<file path="src/rtl/pc_sequencer_if.sv">
// Fetch/issue bus of the program-counter sequencer: instruction-memory
// request/ready, the instruction handed to execute, and the accept/jump
// feedback from execute. All buses are [0:15] (bit 0 is the MSB).
interface pc_sequencer_if;
  logic        o_memReq;
  logic [0:15] o_memAddr;
  logic        i_memReady;
  logic [0:15] i_memData;
  logic [0:15] o_instr;
  logic        o_instrValid;
  logic        i_take;
  logic        i_isJump;
  logic        i_cond;
  logic [0:15] i_jTarget;
  logic [0:15] o_pc;
  logic        o_jumped;
  logic [0:15] o_retired;

  // Sequencer side
  modport master (
    output o_memReq, o_memAddr, o_instr, o_instrValid, o_pc, o_jumped, o_retired,
    input  i_memReady, i_memData, i_take, i_isJump, i_cond, i_jTarget
  );

  // Memory / execute side
  modport slave (
    input  o_memReq, o_memAddr, o_instr, o_instrValid, o_pc, o_jumped, o_retired,
    output i_memReady, i_memData, i_take, i_isJump, i_cond, i_jTarget
  );
endinterface

</file>
<file path="src/rtl/pc_sequencer.sv">
// Program counter and single-word instruction fetch sequencer.
// IDLE (one cycle after reset) -> FETCH (request until memory ready)
// -> ISSUE (hold instruction until execute takes it) -> FETCH ...
// On take the PC moves to the jump target for a taken jump, else PC+1.
module pc_sequencer #(
  parameter logic [0:15] RESET_VEC = 16'h0000
) (
  input  logic            i_clk,
  input  logic            i_rst_n,
  pc_sequencer_if.master  bus
);

  typedef enum logic [1:0] {
    IDLE  = 2'd0,
    FETCH = 2'd1,
    ISSUE = 2'd2
  } state_t;

  state_t      state_q, state_d;
  logic [0:15] pc_q, pc_d;
  logic [0:15] instr_q, instr_d;
  logic        jumped_q, jumped_d;
  logic [0:15] retired_q, retired_d;
  logic        taken;

  // Next-state logic: memory ready only matters in FETCH, execute inputs only in ISSUE
  always_comb begin
    state_d   = state_q;
    pc_d      = pc_q;
    instr_d   = instr_q;
    jumped_d  = 1'b0;
    retired_d = retired_q;
    taken     = bus.i_isJump & bus.i_cond;
    case (state_q)
      IDLE: begin
        state_d = FETCH;
      end
      FETCH: begin
        if (bus.i_memReady) begin
          instr_d = bus.i_memData;
          state_d = ISSUE;
        end
      end
      ISSUE: begin
        if (bus.i_take) begin
          pc_d      = taken ? bus.i_jTarget : pc_q + 16'd1;
          retired_d = retired_q + 16'd1;
          jumped_d  = taken;
          state_d   = FETCH;
        end
      end
      default: begin
        state_d = IDLE;
      end
    endcase
  end

  // State registers with synchronous active-low reset
  always_ff @(posedge i_clk) begin
    if (!i_rst_n) begin
      state_q   <= IDLE;
      pc_q      <= RESET_VEC;
      instr_q   <= 16'h0000;
      jumped_q  <= 1'b0;
      retired_q <= 16'h0000;
    end else begin
      state_q   <= state_d;
      pc_q      <= pc_d;
      instr_q   <= instr_d;
      jumped_q  <= jumped_d;
      retired_q <= retired_d;
    end
  end

  // Handshake strobes are pure state decodes, so they can never overlap
  assign bus.o_memReq     = (state_q == FETCH);
  assign bus.o_instrValid = (state_q == ISSUE);
  assign bus.o_memAddr    = pc_q;
  assign bus.o_pc         = pc_q;
  assign bus.o_instr      = instr_q;
  assign bus.o_jumped     = jumped_q;
  assign bus.o_retired    = retired_q;

endmodule
</file>
<file path="src/flat_wrapper.sv">
// flat-port wrapper written by rule: the top's interface ports become plain ports
module pc_sequencer_flat 
#(
  parameter logic [0:15] RESET_VEC = 16'h0000
)
  (i_clk, i_rst_n, bus_o_memReq, bus_o_memAddr, bus_o_instr, bus_o_instrValid, bus_o_pc, bus_o_jumped, bus_o_retired, bus_i_memReady, bus_i_memData, bus_i_take, bus_i_isJump, bus_i_cond, bus_i_jTarget);
  pc_sequencer_if bus_i ();
  input  logic i_clk;
  input  logic i_rst_n;
  output wire logic [$bits(bus_i.o_memReq)-1:0] bus_o_memReq;
  output wire logic [$bits(bus_i.o_memAddr)-1:0] bus_o_memAddr;
  output wire logic [$bits(bus_i.o_instr)-1:0] bus_o_instr;
  output wire logic [$bits(bus_i.o_instrValid)-1:0] bus_o_instrValid;
  output wire logic [$bits(bus_i.o_pc)-1:0] bus_o_pc;
  output wire logic [$bits(bus_i.o_jumped)-1:0] bus_o_jumped;
  output wire logic [$bits(bus_i.o_retired)-1:0] bus_o_retired;
  input wire logic [$bits(bus_i.i_memReady)-1:0] bus_i_memReady;
  input wire logic [$bits(bus_i.i_memData)-1:0] bus_i_memData;
  input wire logic [$bits(bus_i.i_take)-1:0] bus_i_take;
  input wire logic [$bits(bus_i.i_isJump)-1:0] bus_i_isJump;
  input wire logic [$bits(bus_i.i_cond)-1:0] bus_i_cond;
  input wire logic [$bits(bus_i.i_jTarget)-1:0] bus_i_jTarget;
  assign bus_o_memReq = bus_i.o_memReq;
  assign bus_o_memAddr = bus_i.o_memAddr;
  assign bus_o_instr = bus_i.o_instr;
  assign bus_o_instrValid = bus_i.o_instrValid;
  assign bus_o_pc = bus_i.o_pc;
  assign bus_o_jumped = bus_i.o_jumped;
  assign bus_o_retired = bus_i.o_retired;
  assign bus_i.i_memReady = bus_i_memReady;
  assign bus_i.i_memData = bus_i_memData;
  assign bus_i.i_take = bus_i_take;
  assign bus_i.i_isJump = bus_i_isJump;
  assign bus_i.i_cond = bus_i_cond;
  assign bus_i.i_jTarget = bus_i_jTarget;
  pc_sequencer #(.RESET_VEC(RESET_VEC)) u_core (.i_clk(i_clk), .i_rst_n(i_rst_n), .bus(bus_i));
endmodule
</file>
<file path="config.mk">
export PLATFORM = asap7
export DESIGN_NAME = pc_sequencer_flat
export DESIGN_NICKNAME = d
export VERILOG_FILES = /design/src/rtl/pc_sequencer_if.sv /design/src/rtl/pc_sequencer.sv /design/src/flat_wrapper.sv
export SDC_FILE = /design/constraint.sdc
export NUM_CORES = 1
export LEC_CHECK = 0
export BUFFER_PORTS_ARGS = -buffer_cell BUFx2_ASAP7_75t_R
export CORE_ASPECT_RATIO = 2
export CORE_MARGIN = 2
export CORE_UTILIZATION = 30
export CORNER = BC
export DETAILED_ROUTE_END_ITERATION = 6
export PLACE_DENSITY = 0.64
export SYNTH_ARGS = -nofsm -noshare
export SYNTH_HDL_FRONTEND = slang
export SYNTH_SLANG_ARGS = --single-unit
</file>
<file path="constraint.sdc">
# times in ps, capacitances in fF
create_clock -name i_clk -period 282 [get_ports i_clk]
set_clock_uncertainty 15 [all_clocks]
set_input_delay 14.1 -clock i_clk [delete_from_list [all_inputs] [get_ports i_clk]]
set_output_delay 14.1 -clock i_clk [all_outputs]
set_load 2 [all_outputs]
</file>
==> results of run 1 <==
[cell type report]
class                           instances  share of cell area (%)
Multi-Input combinational cell        177                   33.20
Timing Repair Buffer                  193                   26.08
Clock buffer                            8                   2.317
Sequential cell                        51                   27.49
Tap cell                              116                   6.252
Inverter                               57                   4.662
[cell usage after synthesis, types with 2 or more instances]
library cell / count
NOR2x1: 9
OR3x1: 17
OR4x1: 6
INVx1: 56
AND2x2: 17
OR5x1: 4
OA211x2: 24
AO21x1: 18
XNOR2x2: 5
BUFx2: 33
OAI21x1: 10
AO21x2: 2
NAND2x1: 18
AND4x1: 3
DFFHQNx1: 51
OR2x2: 6
AOI21x1: 2
AND3x1: 13
AO32x1: 11
OA21x2: 7
[metrics by stage]
stage	worst slack (ps)	power, W	instances
final	47.03	0.0006007	602
after global routing	41.69	0.0006164	602
after CTS	48.07	0.0006049	602
after detailed placement	45.82	0.0003752	508
after global placement	49.88	0.0003748	508
after floorplan	53.52	0.0003496	320
[worst max-delay path by stage]
stage                                  from  slack (ps)                       to
after floorplan           u_core.state_q[0]          54  u_core.bus.o_retired[5]
after global placement    u_core.state_q[0]          50  u_core.bus.o_retired[3]
after detailed placement  u_core.state_q[0]          46  u_core.bus.o_retired[3]
after CTS                 u_core.state_q[0]          48  u_core.bus.o_retired[3]
after global routing      u_core.state_q[0]          42  u_core.bus.o_retired[2]
final                     u_core.state_q[0]          47  u_core.bus.o_retired[2]
[state kept, by name, indices dropped and copies added (netlist names)]
name and flops:
u_core.bus.o_instr 16, u_core.bus.o_retired 16, u_core.bus.o_jumped 1, u_core.bus.o_memAddr 16, u_core.state_q 2
[logic make-up after synthesis]
logic type	after synthesis	synth area share (%)
buffers and inverters	92	13.58
AOI/OAI and AO/OA	78	22.76
DFF	51	39.14
xor gates and xnor gates	5	2.111
and+or+nand+nor	94	22.41
[worst reg2reg max path: stages (launching register included)]
cell      delay (ps)
DFFHQNx1          55
INVx3             11
OR5x1             36
OR5x1             62
OA211x2           37
AO21x2            19
[report_power, final]
group          internal (W)  leakage [nW]  switching (W)
Sequential         0.000282          8.36     0.00000733
Combinational     0.0000579          24.1      0.0000433
Clock              0.000118          1.11      0.0000916
Total              0.000458          33.6       0.000142
[what timing repair did]
item,4_1_cts,5_1_grt
setup buffers,0,0
endpoints found under the hold margin,34,0
hold buffers,86,0
[per-layer routing]
layer / wire [um] / vias up / track usage (%)
M7: 0 / - / 0
M6: 0 / 0 / 0
M5: 80 / 0 / 2.838
M4: 94 / 63 / 1.959
M3: 522 / 179 / 11.16
M2: 345 / 1744 / 9.683
M1: - / 1388 / -
==> results by group, run 1 <==
STA
  • Tmin final: 235.0 ps
  • Fmax: 4.256 GHz
  • Worst-Margin Slew: 127.6 ps
  • Rel. slew slack: 60.12%
  • Setup violators final: 0
  • Hold_ws: 1.780 ps
  • Final slew viol count: 0
  • Unrepaired setup endpoints after global routing: no
  • Final period util: 83.32%
  • Final Hold Fails: 0
  • Total Neg Setup Slack: 0 ps

CTS
  • CTS tree: done
  • Clock-pin slew on the worst setup and hold paths: 23 ps
  • Worst-Skew Late Latency: 45 ps
  • Cts bufs inserted: 5
  • CTS H-tree depth: 2
  • # clock sinks: 51
  • Clock Root Buffer: BUFx4
  • Clk buf depth: 2
  • PostCTS Resize Cnt: 0

Worst setup path
  • RR Startpoint: u_core.state_q[0]
  • Critical path class: reg -> reg
  • WP buf/inv: 1
  • Critical Path RT: 311 ps
  • Worst setup SP type: flip-flop
  • CP arrival: 264 ps
  • Crit. End Element: flip-flop
  • Crit-path slowest cell: OR5x1
  • Worst path cell trace: INVx3 -> OR5x1 -> OR5x1 -> OA211x2 -> AO21x2
  • WP depth: 5
  • Crit path max-delay family: simple AND/OR/NAND/NOR gates
  • Most frequent CP cell: OR5x1
  • Setup slack, reg-to-reg: 47 ps
  • Largest fanout on the critical path: 12
  • Worst r2r dst: u_core.bus.o_retired[2]
  • Worst path max stage delay: 61 ps
  • Cells on worst reg2reg path: 5

Finish
  • Layout Nets: 523
  • Register Area: 14.87 um^2
  • Area grow syn2layout: 42.40%
  • Post-route cell area: 54.11 um^2
  • # diodes: 0
  • Multi-input logic area: 17.96 um^2
  • Fillers: 661
  • Share of post-route cells with drive strength above 1: 54.32%
  • Commonest non-fill, non-tap cell in the layout: BUFx2
  • Post-layout util: 43.82%
  • Most frequent cells in the layout: BUFx2 (191), INVx1 (56), DFFHQNx1 (51)

Placement
  • Post-DP Area: 46.58 um^2
  • Port Buffer Count: 104
  • DPL Wire Length: 777.7 um
  • Final GP Congestion: 0.5270

Routing
  • Via Count: 3374
  • ANT nets after route: 0
  • Iteration-0 DRC Markers: 64
  • Residual DRC: 0
  • Post-Route WL: 1042 um
  • DR WL/cell: 1.731 um
  • Post-DR vias/cell: 5.605
  • First-pass detailed-route iteration total: 4

Logic synthesis
  • Dominant synthesized flop cell: DFFHQNx1
  • Largest cells by area after synthesis: DFFHQNx1 (39%), OA211x2 (7.4%), INVx1 (6.4%), BUFx2 (6.3%), AO21x1 (4.1%)
  • Synth warn: 1
  • Library cells used by synthesis: 28
  • Post-synth net total: 358
  • Syn Inst Count: 320
  • Syn avg cell area: 0.1187 um^2
  • Mapped Area: 38.00 um^2
  • Synthesized flop and latch total: 51
  • Ys async rst share: 0%
  • Sequential share of the synthesized area: 39.14%
  • Top-area cell type share of the netlist area: 39.14%
  • Leading area contributor after synthesis: DFFHQNx1

Worst hold path
  • Hold Path Cell Cnt: 5
  • Worst hold path type: in -> reg
  • HP Start: bus_i_jTarget[10]
  • Min-Delay Endpoint: u_core.bus.o_memAddr[5]

Power and ir drop
  • Leakage power total: 33.62 nW
  • VDD IR max: 2.742 mV
  • Power density cells: 11100 mW/mm^2

Floorplanning
  • Die X-Extent: 11.96 um
  • Core Region: 123.5 um^2
  • Die area: 238.1 um^2
  • I/O pin cnt: 105
  • FP Rows: 58
  • Initial Util: 30.77%
  • Die height: 19.91 um

GRT
  • Pin count of the biggest net entering global routing: 54
  • GR Util All Layers: 5.272%
  • Grt ovf: 0
  • Vias in the first global route: 3335
  • Global-route wire length before repair: 1629 um

Status
  • Status: finished, final reports clean

Run
  • # Max-Cap Violations: 0
(Power assumes the default switching activity.)
==> inputs of run 2 (changes only) <==
--- a/config.mk
+++ b/config.mk
@@ -11,7 +11,7 @@
 export CORE_UTILIZATION = 30
 export CORNER = BC
 export DETAILED_ROUTE_END_ITERATION = 6
-export PLACE_DENSITY = 0.64
+export PLACE_DENSITY = 0.65
 export SYNTH_ARGS = -nofsm -noshare
 export SYNTH_HDL_FRONTEND = slang
 export SYNTH_SLANG_ARGS = --single-unit
==> constraint.sdc (replaced) <==
# times in ps, capacitances in fF
create_clock -name i_clk -period 205 [get_ports i_clk]
set_clock_uncertainty 15 [all_clocks]
set_input_delay 10.25 -clock i_clk [delete_from_list [all_inputs] [get_ports i_clk]]
set_output_delay 10.25 -clock i_clk [all_outputs]
set_load 2 [all_outputs]
==> results by group, run 2 (synthesis gave the netlist of run 1 again) <==
STA
  • Fmax: 4.961 GHz
  • Setup violators final: 0
  • Unrepaired setup endpoints after global routing: no
  • Worst-Margin Slew: 58.79 ps
  • Final slew viol count: 0
  • Tmin final: 201.6 ps
  • Final period util: 98.32%
  • Setup ws final: 3.439 ps
  • Hold_ws: 1.134 ps
  • Rel. slew slack: 81.63%
  • Final Hold Fails: 0

Power and ir drop
  • Net Sw Frac: 26.39%
  • Leakage power total: 37.95 nW
  • Internal Power: 0.0005581 W
  • VDD IR max: 3.616 mV
  • Clock share of power: 27.6%
  • Sequential Power Share: 52.3%
  • NetSw: 0.0002001 W
  • Power density cells: 13240 mW/mm^2
  • Gate power share: 20.1%

Routing
  • First-pass detailed-route iteration total: 4
  • Post-DR vias/cell: 5.470
  • Iteration-0 DRC Markers: 81
  • ANT nets after route: 0
  • Post-Route WL: 1078 um
  • Residual DRC: 0
  • DR WL/cell: 1.677 um
  • Via Count: 3517

CTS
  • # clock sinks: 51
  • Clock-pin slew on the worst setup and hold paths: 22 ps
  • CTS tree: done
  • CTS H-tree depth: 2
  • Clock Root Buffer: BUFx4
  • Cts bufs inserted: 5
  • Clk buf depth: 2
  • Worst-Skew Late Latency: 44 ps
  • Postcts setup bufs: 0

Worst setup path
  • Worst r2r dst: u_core.bus.o_memAddr[5]
  • Setup slack, reg-to-reg: 3 ps
  • RR Startpoint: u_core.bus.o_memAddr[13]
  • Largest fanout on the critical path: 6
  • Cells on worst reg2reg path: 6
  • Critical path class: reg -> reg
  • Worst setup SP type: flip-flop
  • Crit. End Element: flip-flop
  • CP arrival: 223 ps
  • Critical Path RT: 226 ps
  • Setup crit end: u_core.bus.o_memAddr[5]
  • Setup crit start: u_core.bus.o_memAddr[13]

Finish
  • Post-route cell area: 57.26 um^2
  • Fillers: 703
  • Commonest non-fill, non-tap cell in the layout: BUFx2
  • # diodes: 0
  • Share of post-route cells with drive strength above 1: 58.06%
  • Non-filler cells, final: 643
  • Most frequent cells in the layout: BUFx2 (203), INVx1 (56), DFFHQNx1 (50)
  • Area grow syn2layout: 50.69%
  • Layout Nets: 564

Run
  • # Max-Cap Violations: 0

Floorplanning
  • Die area: 238.1 um^2
  • FP Rows: 58
  • Core Region: 123.5 um^2
  • Die X-Extent: 11.96 um
  • Initial Util: 30.77%
  • I/O pin cnt: 105
  • Die height: 19.91 um

Status
  • Status: finished, final reports clean

Placement
  • Port Buffer Count: 104
  • Placed Cells: 537
  • DPL Wire Length: 831.2 um
  • Post-DP Area: 49.31 um^2
  • Final GP Congestion: 0.5339
  • Setup slack at placement: -3.328 ps

GRT
  • Grt ovf: 0
  • GR Util All Layers: 5.481%
  • Global-route wire length before repair: 1683 um
  • Vias in the first global route: 3594
  • Pin count of the biggest net entering global routing: 34

Worst hold path
  • HP Start: bus_i_jTarget[15]
  • Hold Path Cell Cnt: 5
  • Worst hold path type: in -> reg
-- run 2: layout make-up --
class | instances | area [um^2] | area share, %
sequential | 51 | 14.89 | 26.00
multi-input combinational | 177 | 17.96 | 31.37
inverter | 57 | 2.522 | 4.405
clock inverter | 1 | 0.1021 | 0.1783
timing repair buffer | 234 | 17.70 | 30.91
tap | 116 | 3.383 | 5.908
clock buffer | 7 | 0.6998 | 1.222
-- run 2: routing by layer --
layer / global-route usage, % / vias up / share of wire (%) / wire, um
M1: - / 1470 / - / -
M2: 9.398 / 1815 / 33 / 354
M3: 12.46 / 168 / 52 / 565
M4: 1.718 / 64 / 7.3 / 79
M5: 2.855 / 0 / 7.2 / 78
M6: 0 / 0 / 0 / 0
M7: 0 / - / 0 / 0
-- run 2: worst max-delay path, cell delays in order (launching register included) --
cell and delay, ps:
DFFHQNx1 43, OR4x1 36, OR2x2 28, NOR2x1 17
AO32x1 21, BUFx2 14, AO32x1 19
-- run 2: what timing repair did --
item	CTS	global route
hold endpoints to repair	35	0
endpoints found under the setup margin	0	5
hold buffers	98	0
gates resized for setup	0	0
-- run 2: through the flow --
stage	TNS [ps]	power, W	util [%]
5_1_grt	0	0.0007801	46.37
6_report	0	0.0007582	46.37
4_1_cts	0	0.0007631	46.37
2_1_floorplan	-102.0	0.0004810	-
3_3_place_gp	-4.087	0.0005230	39.94
3_5_place_dp	-9.937	0.0005239	39.94
-- run 2: worst min-delay path by stage --
| stage | slack (ps) | end |
|---|---|---|
| floorplan | 3 | u_core.state_q[1] |
| global placement | 18 | u_core.bus.o_instr[12] |
| global route | 0.3 | u_core.bus.o_memAddr[0] |
| detailed placement | 18 | u_core.bus.o_instr[0] |
| CTS | 0.05 | u_core.bus.o_memAddr[0] |
| finish | 1 | u_core.bus.o_memAddr[0] |
-- run 2: power groups by stage --
stage | registers (W) | logic (W) | clock network [W]
after floorplan | 0.000413 | 0.0000682 | 0
final | 0.000397 | 0.000152 | 0.000209
after CTS | 0.000397 | 0.000153 | 0.000213
after global placement | 0.000412 | 0.000111 | 0
after global routing | 0.000397 | 0.000161 | 0.000222
after detailed placement | 0.000412 | 0.000112 | 0
==> inputs of run 3 (changes only) <==
==> constraint.sdc (replaced) <==
# times in ps, capacitances in fF
create_clock -name i_clk -period 205 [get_ports i_clk]
set_clock_uncertainty 15 [all_clocks]
set_input_delay 20.5 -clock i_clk [delete_from_list [all_inputs] [get_ports i_clk]]
set_output_delay 20.5 -clock i_clk [all_outputs]
set_load 2 [all_outputs]
==> results by group, run 3 (synthesis gave the netlist of run 1 again) <==
Status
  • Status: finished, final reports clean

CTS
  • Cts bufs inserted: 5
  • CTS tree: done
  • Clk buf depth: 2
  • Clock-pin slew on the worst setup and hold paths: 22 ps
  • Clock Root Buffer: BUFx4
  • Worst-Skew Late Latency: 44 ps
  • # clock sinks: 51
  • CTS H-tree depth: 2

STA
  • Final slew viol count: 0
  • Worst-Margin Slew: 52.31 ps
  • Hold_ws: 1.908 ps
  • Setup violators final: 0
  • Fmax: 4.985 GHz
  • Final Hold Fails: 0
  • Unrepaired setup endpoints after global routing: no
  • Total Neg Setup Slack: 0 ps
  • Rel. slew slack: 83.65%
  • Final period util: 97.85%
  • Tmin final: 200.6 ps

Worst setup path
  • CP arrival: 225 ps
  • Crit. End Element: flip-flop
  • Critical Path RT: 229 ps
  • Critical path class: reg -> reg
  • Largest fanout on the critical path: 12
  • Worst setup SP type: flip-flop

GRT
  • Pin count of the biggest net entering global routing: 34
  • Global-route wire length before repair: 1626 um
  • Vias in the first global route: 3335
  • GR Util All Layers: 5.299%
  • Grt ovf: 0

Power and ir drop
  • Leakage power total: 36.86 nW
  • Power density cells: 14910 mW/mm^2
  • VDD IR max: 4.913 mV
  • Total chip power: 0.0008260 W

Worst hold path
  • Worst hold path type: in -> reg

Routing
  • First-pass detailed-route iteration total: 3
  • ANT nets after route: 0
  • DR WL/cell: 1.722 um
  • Via Count: 3407
  • Iteration-0 DRC Markers: 80
  • Post-DR vias/cell: 5.576
  • Post-Route WL: 1052 um
  • Residual DRC: 0

Floorplanning
  • I/O pin cnt: 105
  • Initial Util: 30.77%
  • FP Rows: 58
  • Die area: 238.1 um^2
  • Core Region: 123.5 um^2
  • Die height: 19.91 um
  • Die X-Extent: 11.96 um

Finish
  • Non-filler cells, final: 611
  • Commonest non-fill, non-tap cell in the layout: BUFx2
  • Layout Nets: 532
  • Area grow syn2layout: 45.82%
  • Share of post-route cells with drive strength above 1: 55.35%
  • Most frequent cells in the layout: BUFx2 (169), INVx1 (56), DFFHQNx1 (50)
  • Post-layout util: 44.87%
  • Fillers: 662
  • # diodes: 0

Run
  • # Max-Cap Violations: 0

Placement
  • Final GP Congestion: 0.5351
  • DPL Wire Length: 826.9 um
  • Port Buffer Count: 104
  • Placed Cells: 538
==> run 3: what timing repair did <==
action | in CTS | in global routing
setup endpoints to repair | 0 | 7
gates resized for setup | 0 | 0
hold buffers | 64 | 0
setup buffers | 0 | 1
hold endpoints to repair | 32 | 0
==> run 3: layout make-up <==
| class | count | area [um^2] | area share [%] |
|---|---|---|---|
| sequential | 51 | 14.89 | 26.87 |
| multi-input combinational | 177 | 17.96 | 32.42 |
| clock buffer | 8 | 1.254 | 2.263 |
| inverter | 57 | 2.522 | 4.553 |
| timing repair buffer | 202 | 15.40 | 27.79 |
| tap | 116 | 3.383 | 6.105 |
==> run 3: critical path, cell delays in order (launching register included) <==
cell and delay, ps:
DFFHQNx2 48, INVx3 6, OR5x1 34, OR5x1 36, BUFx6f 18, XNOR2x2 22
AND2x2 14
==> run 3: through the flow <==
step                      instance area, um^2  setup slack, ps
final                                   55.40            4.411
after global routing                    55.40            1.065
after CTS                               55.32           0.1095
after detailed placement                49.40           -3.627
after global placement                  49.40           -2.651
after floorplan                         38.08           -20.54
==> run 3: final timing paths <==
check / from / to / slack, ps / depth (start not counted)
max: u_core.state_q[0] / u_core.bus.o_retired[5] / 4 / 6
min reg2reg: u_core.bus.o_retired[11] / u_core.bus.o_retired[11] / 34 / 2
min: bus_i_jTarget[14] / u_core.bus.o_memAddr[1] / 2 / 4
max reg2reg: u_core.state_q[0] / u_core.bus.o_retired[5] / 4 / 6
==> run 3: layer usage <==
metal  wire [um]  part of all wire (%)  GRT usage (%)  vias up
M1             -                     -              -     1406
M2           358                    34          9.632     1774
M3           536                    51          11.68      163
M4            80                   7.6          1.753       64
M5            76                   7.2          2.566        0
M6             0                     0              0        0
M7             0                     0              0        -
==> run 3: where the power goes <==
group | switching [W] | internal (W)
Sequential | 0.00000824 | 0.000389
Combinational | 0.0000607 | 0.0000790
Clock | 0.000127 | 0.000163
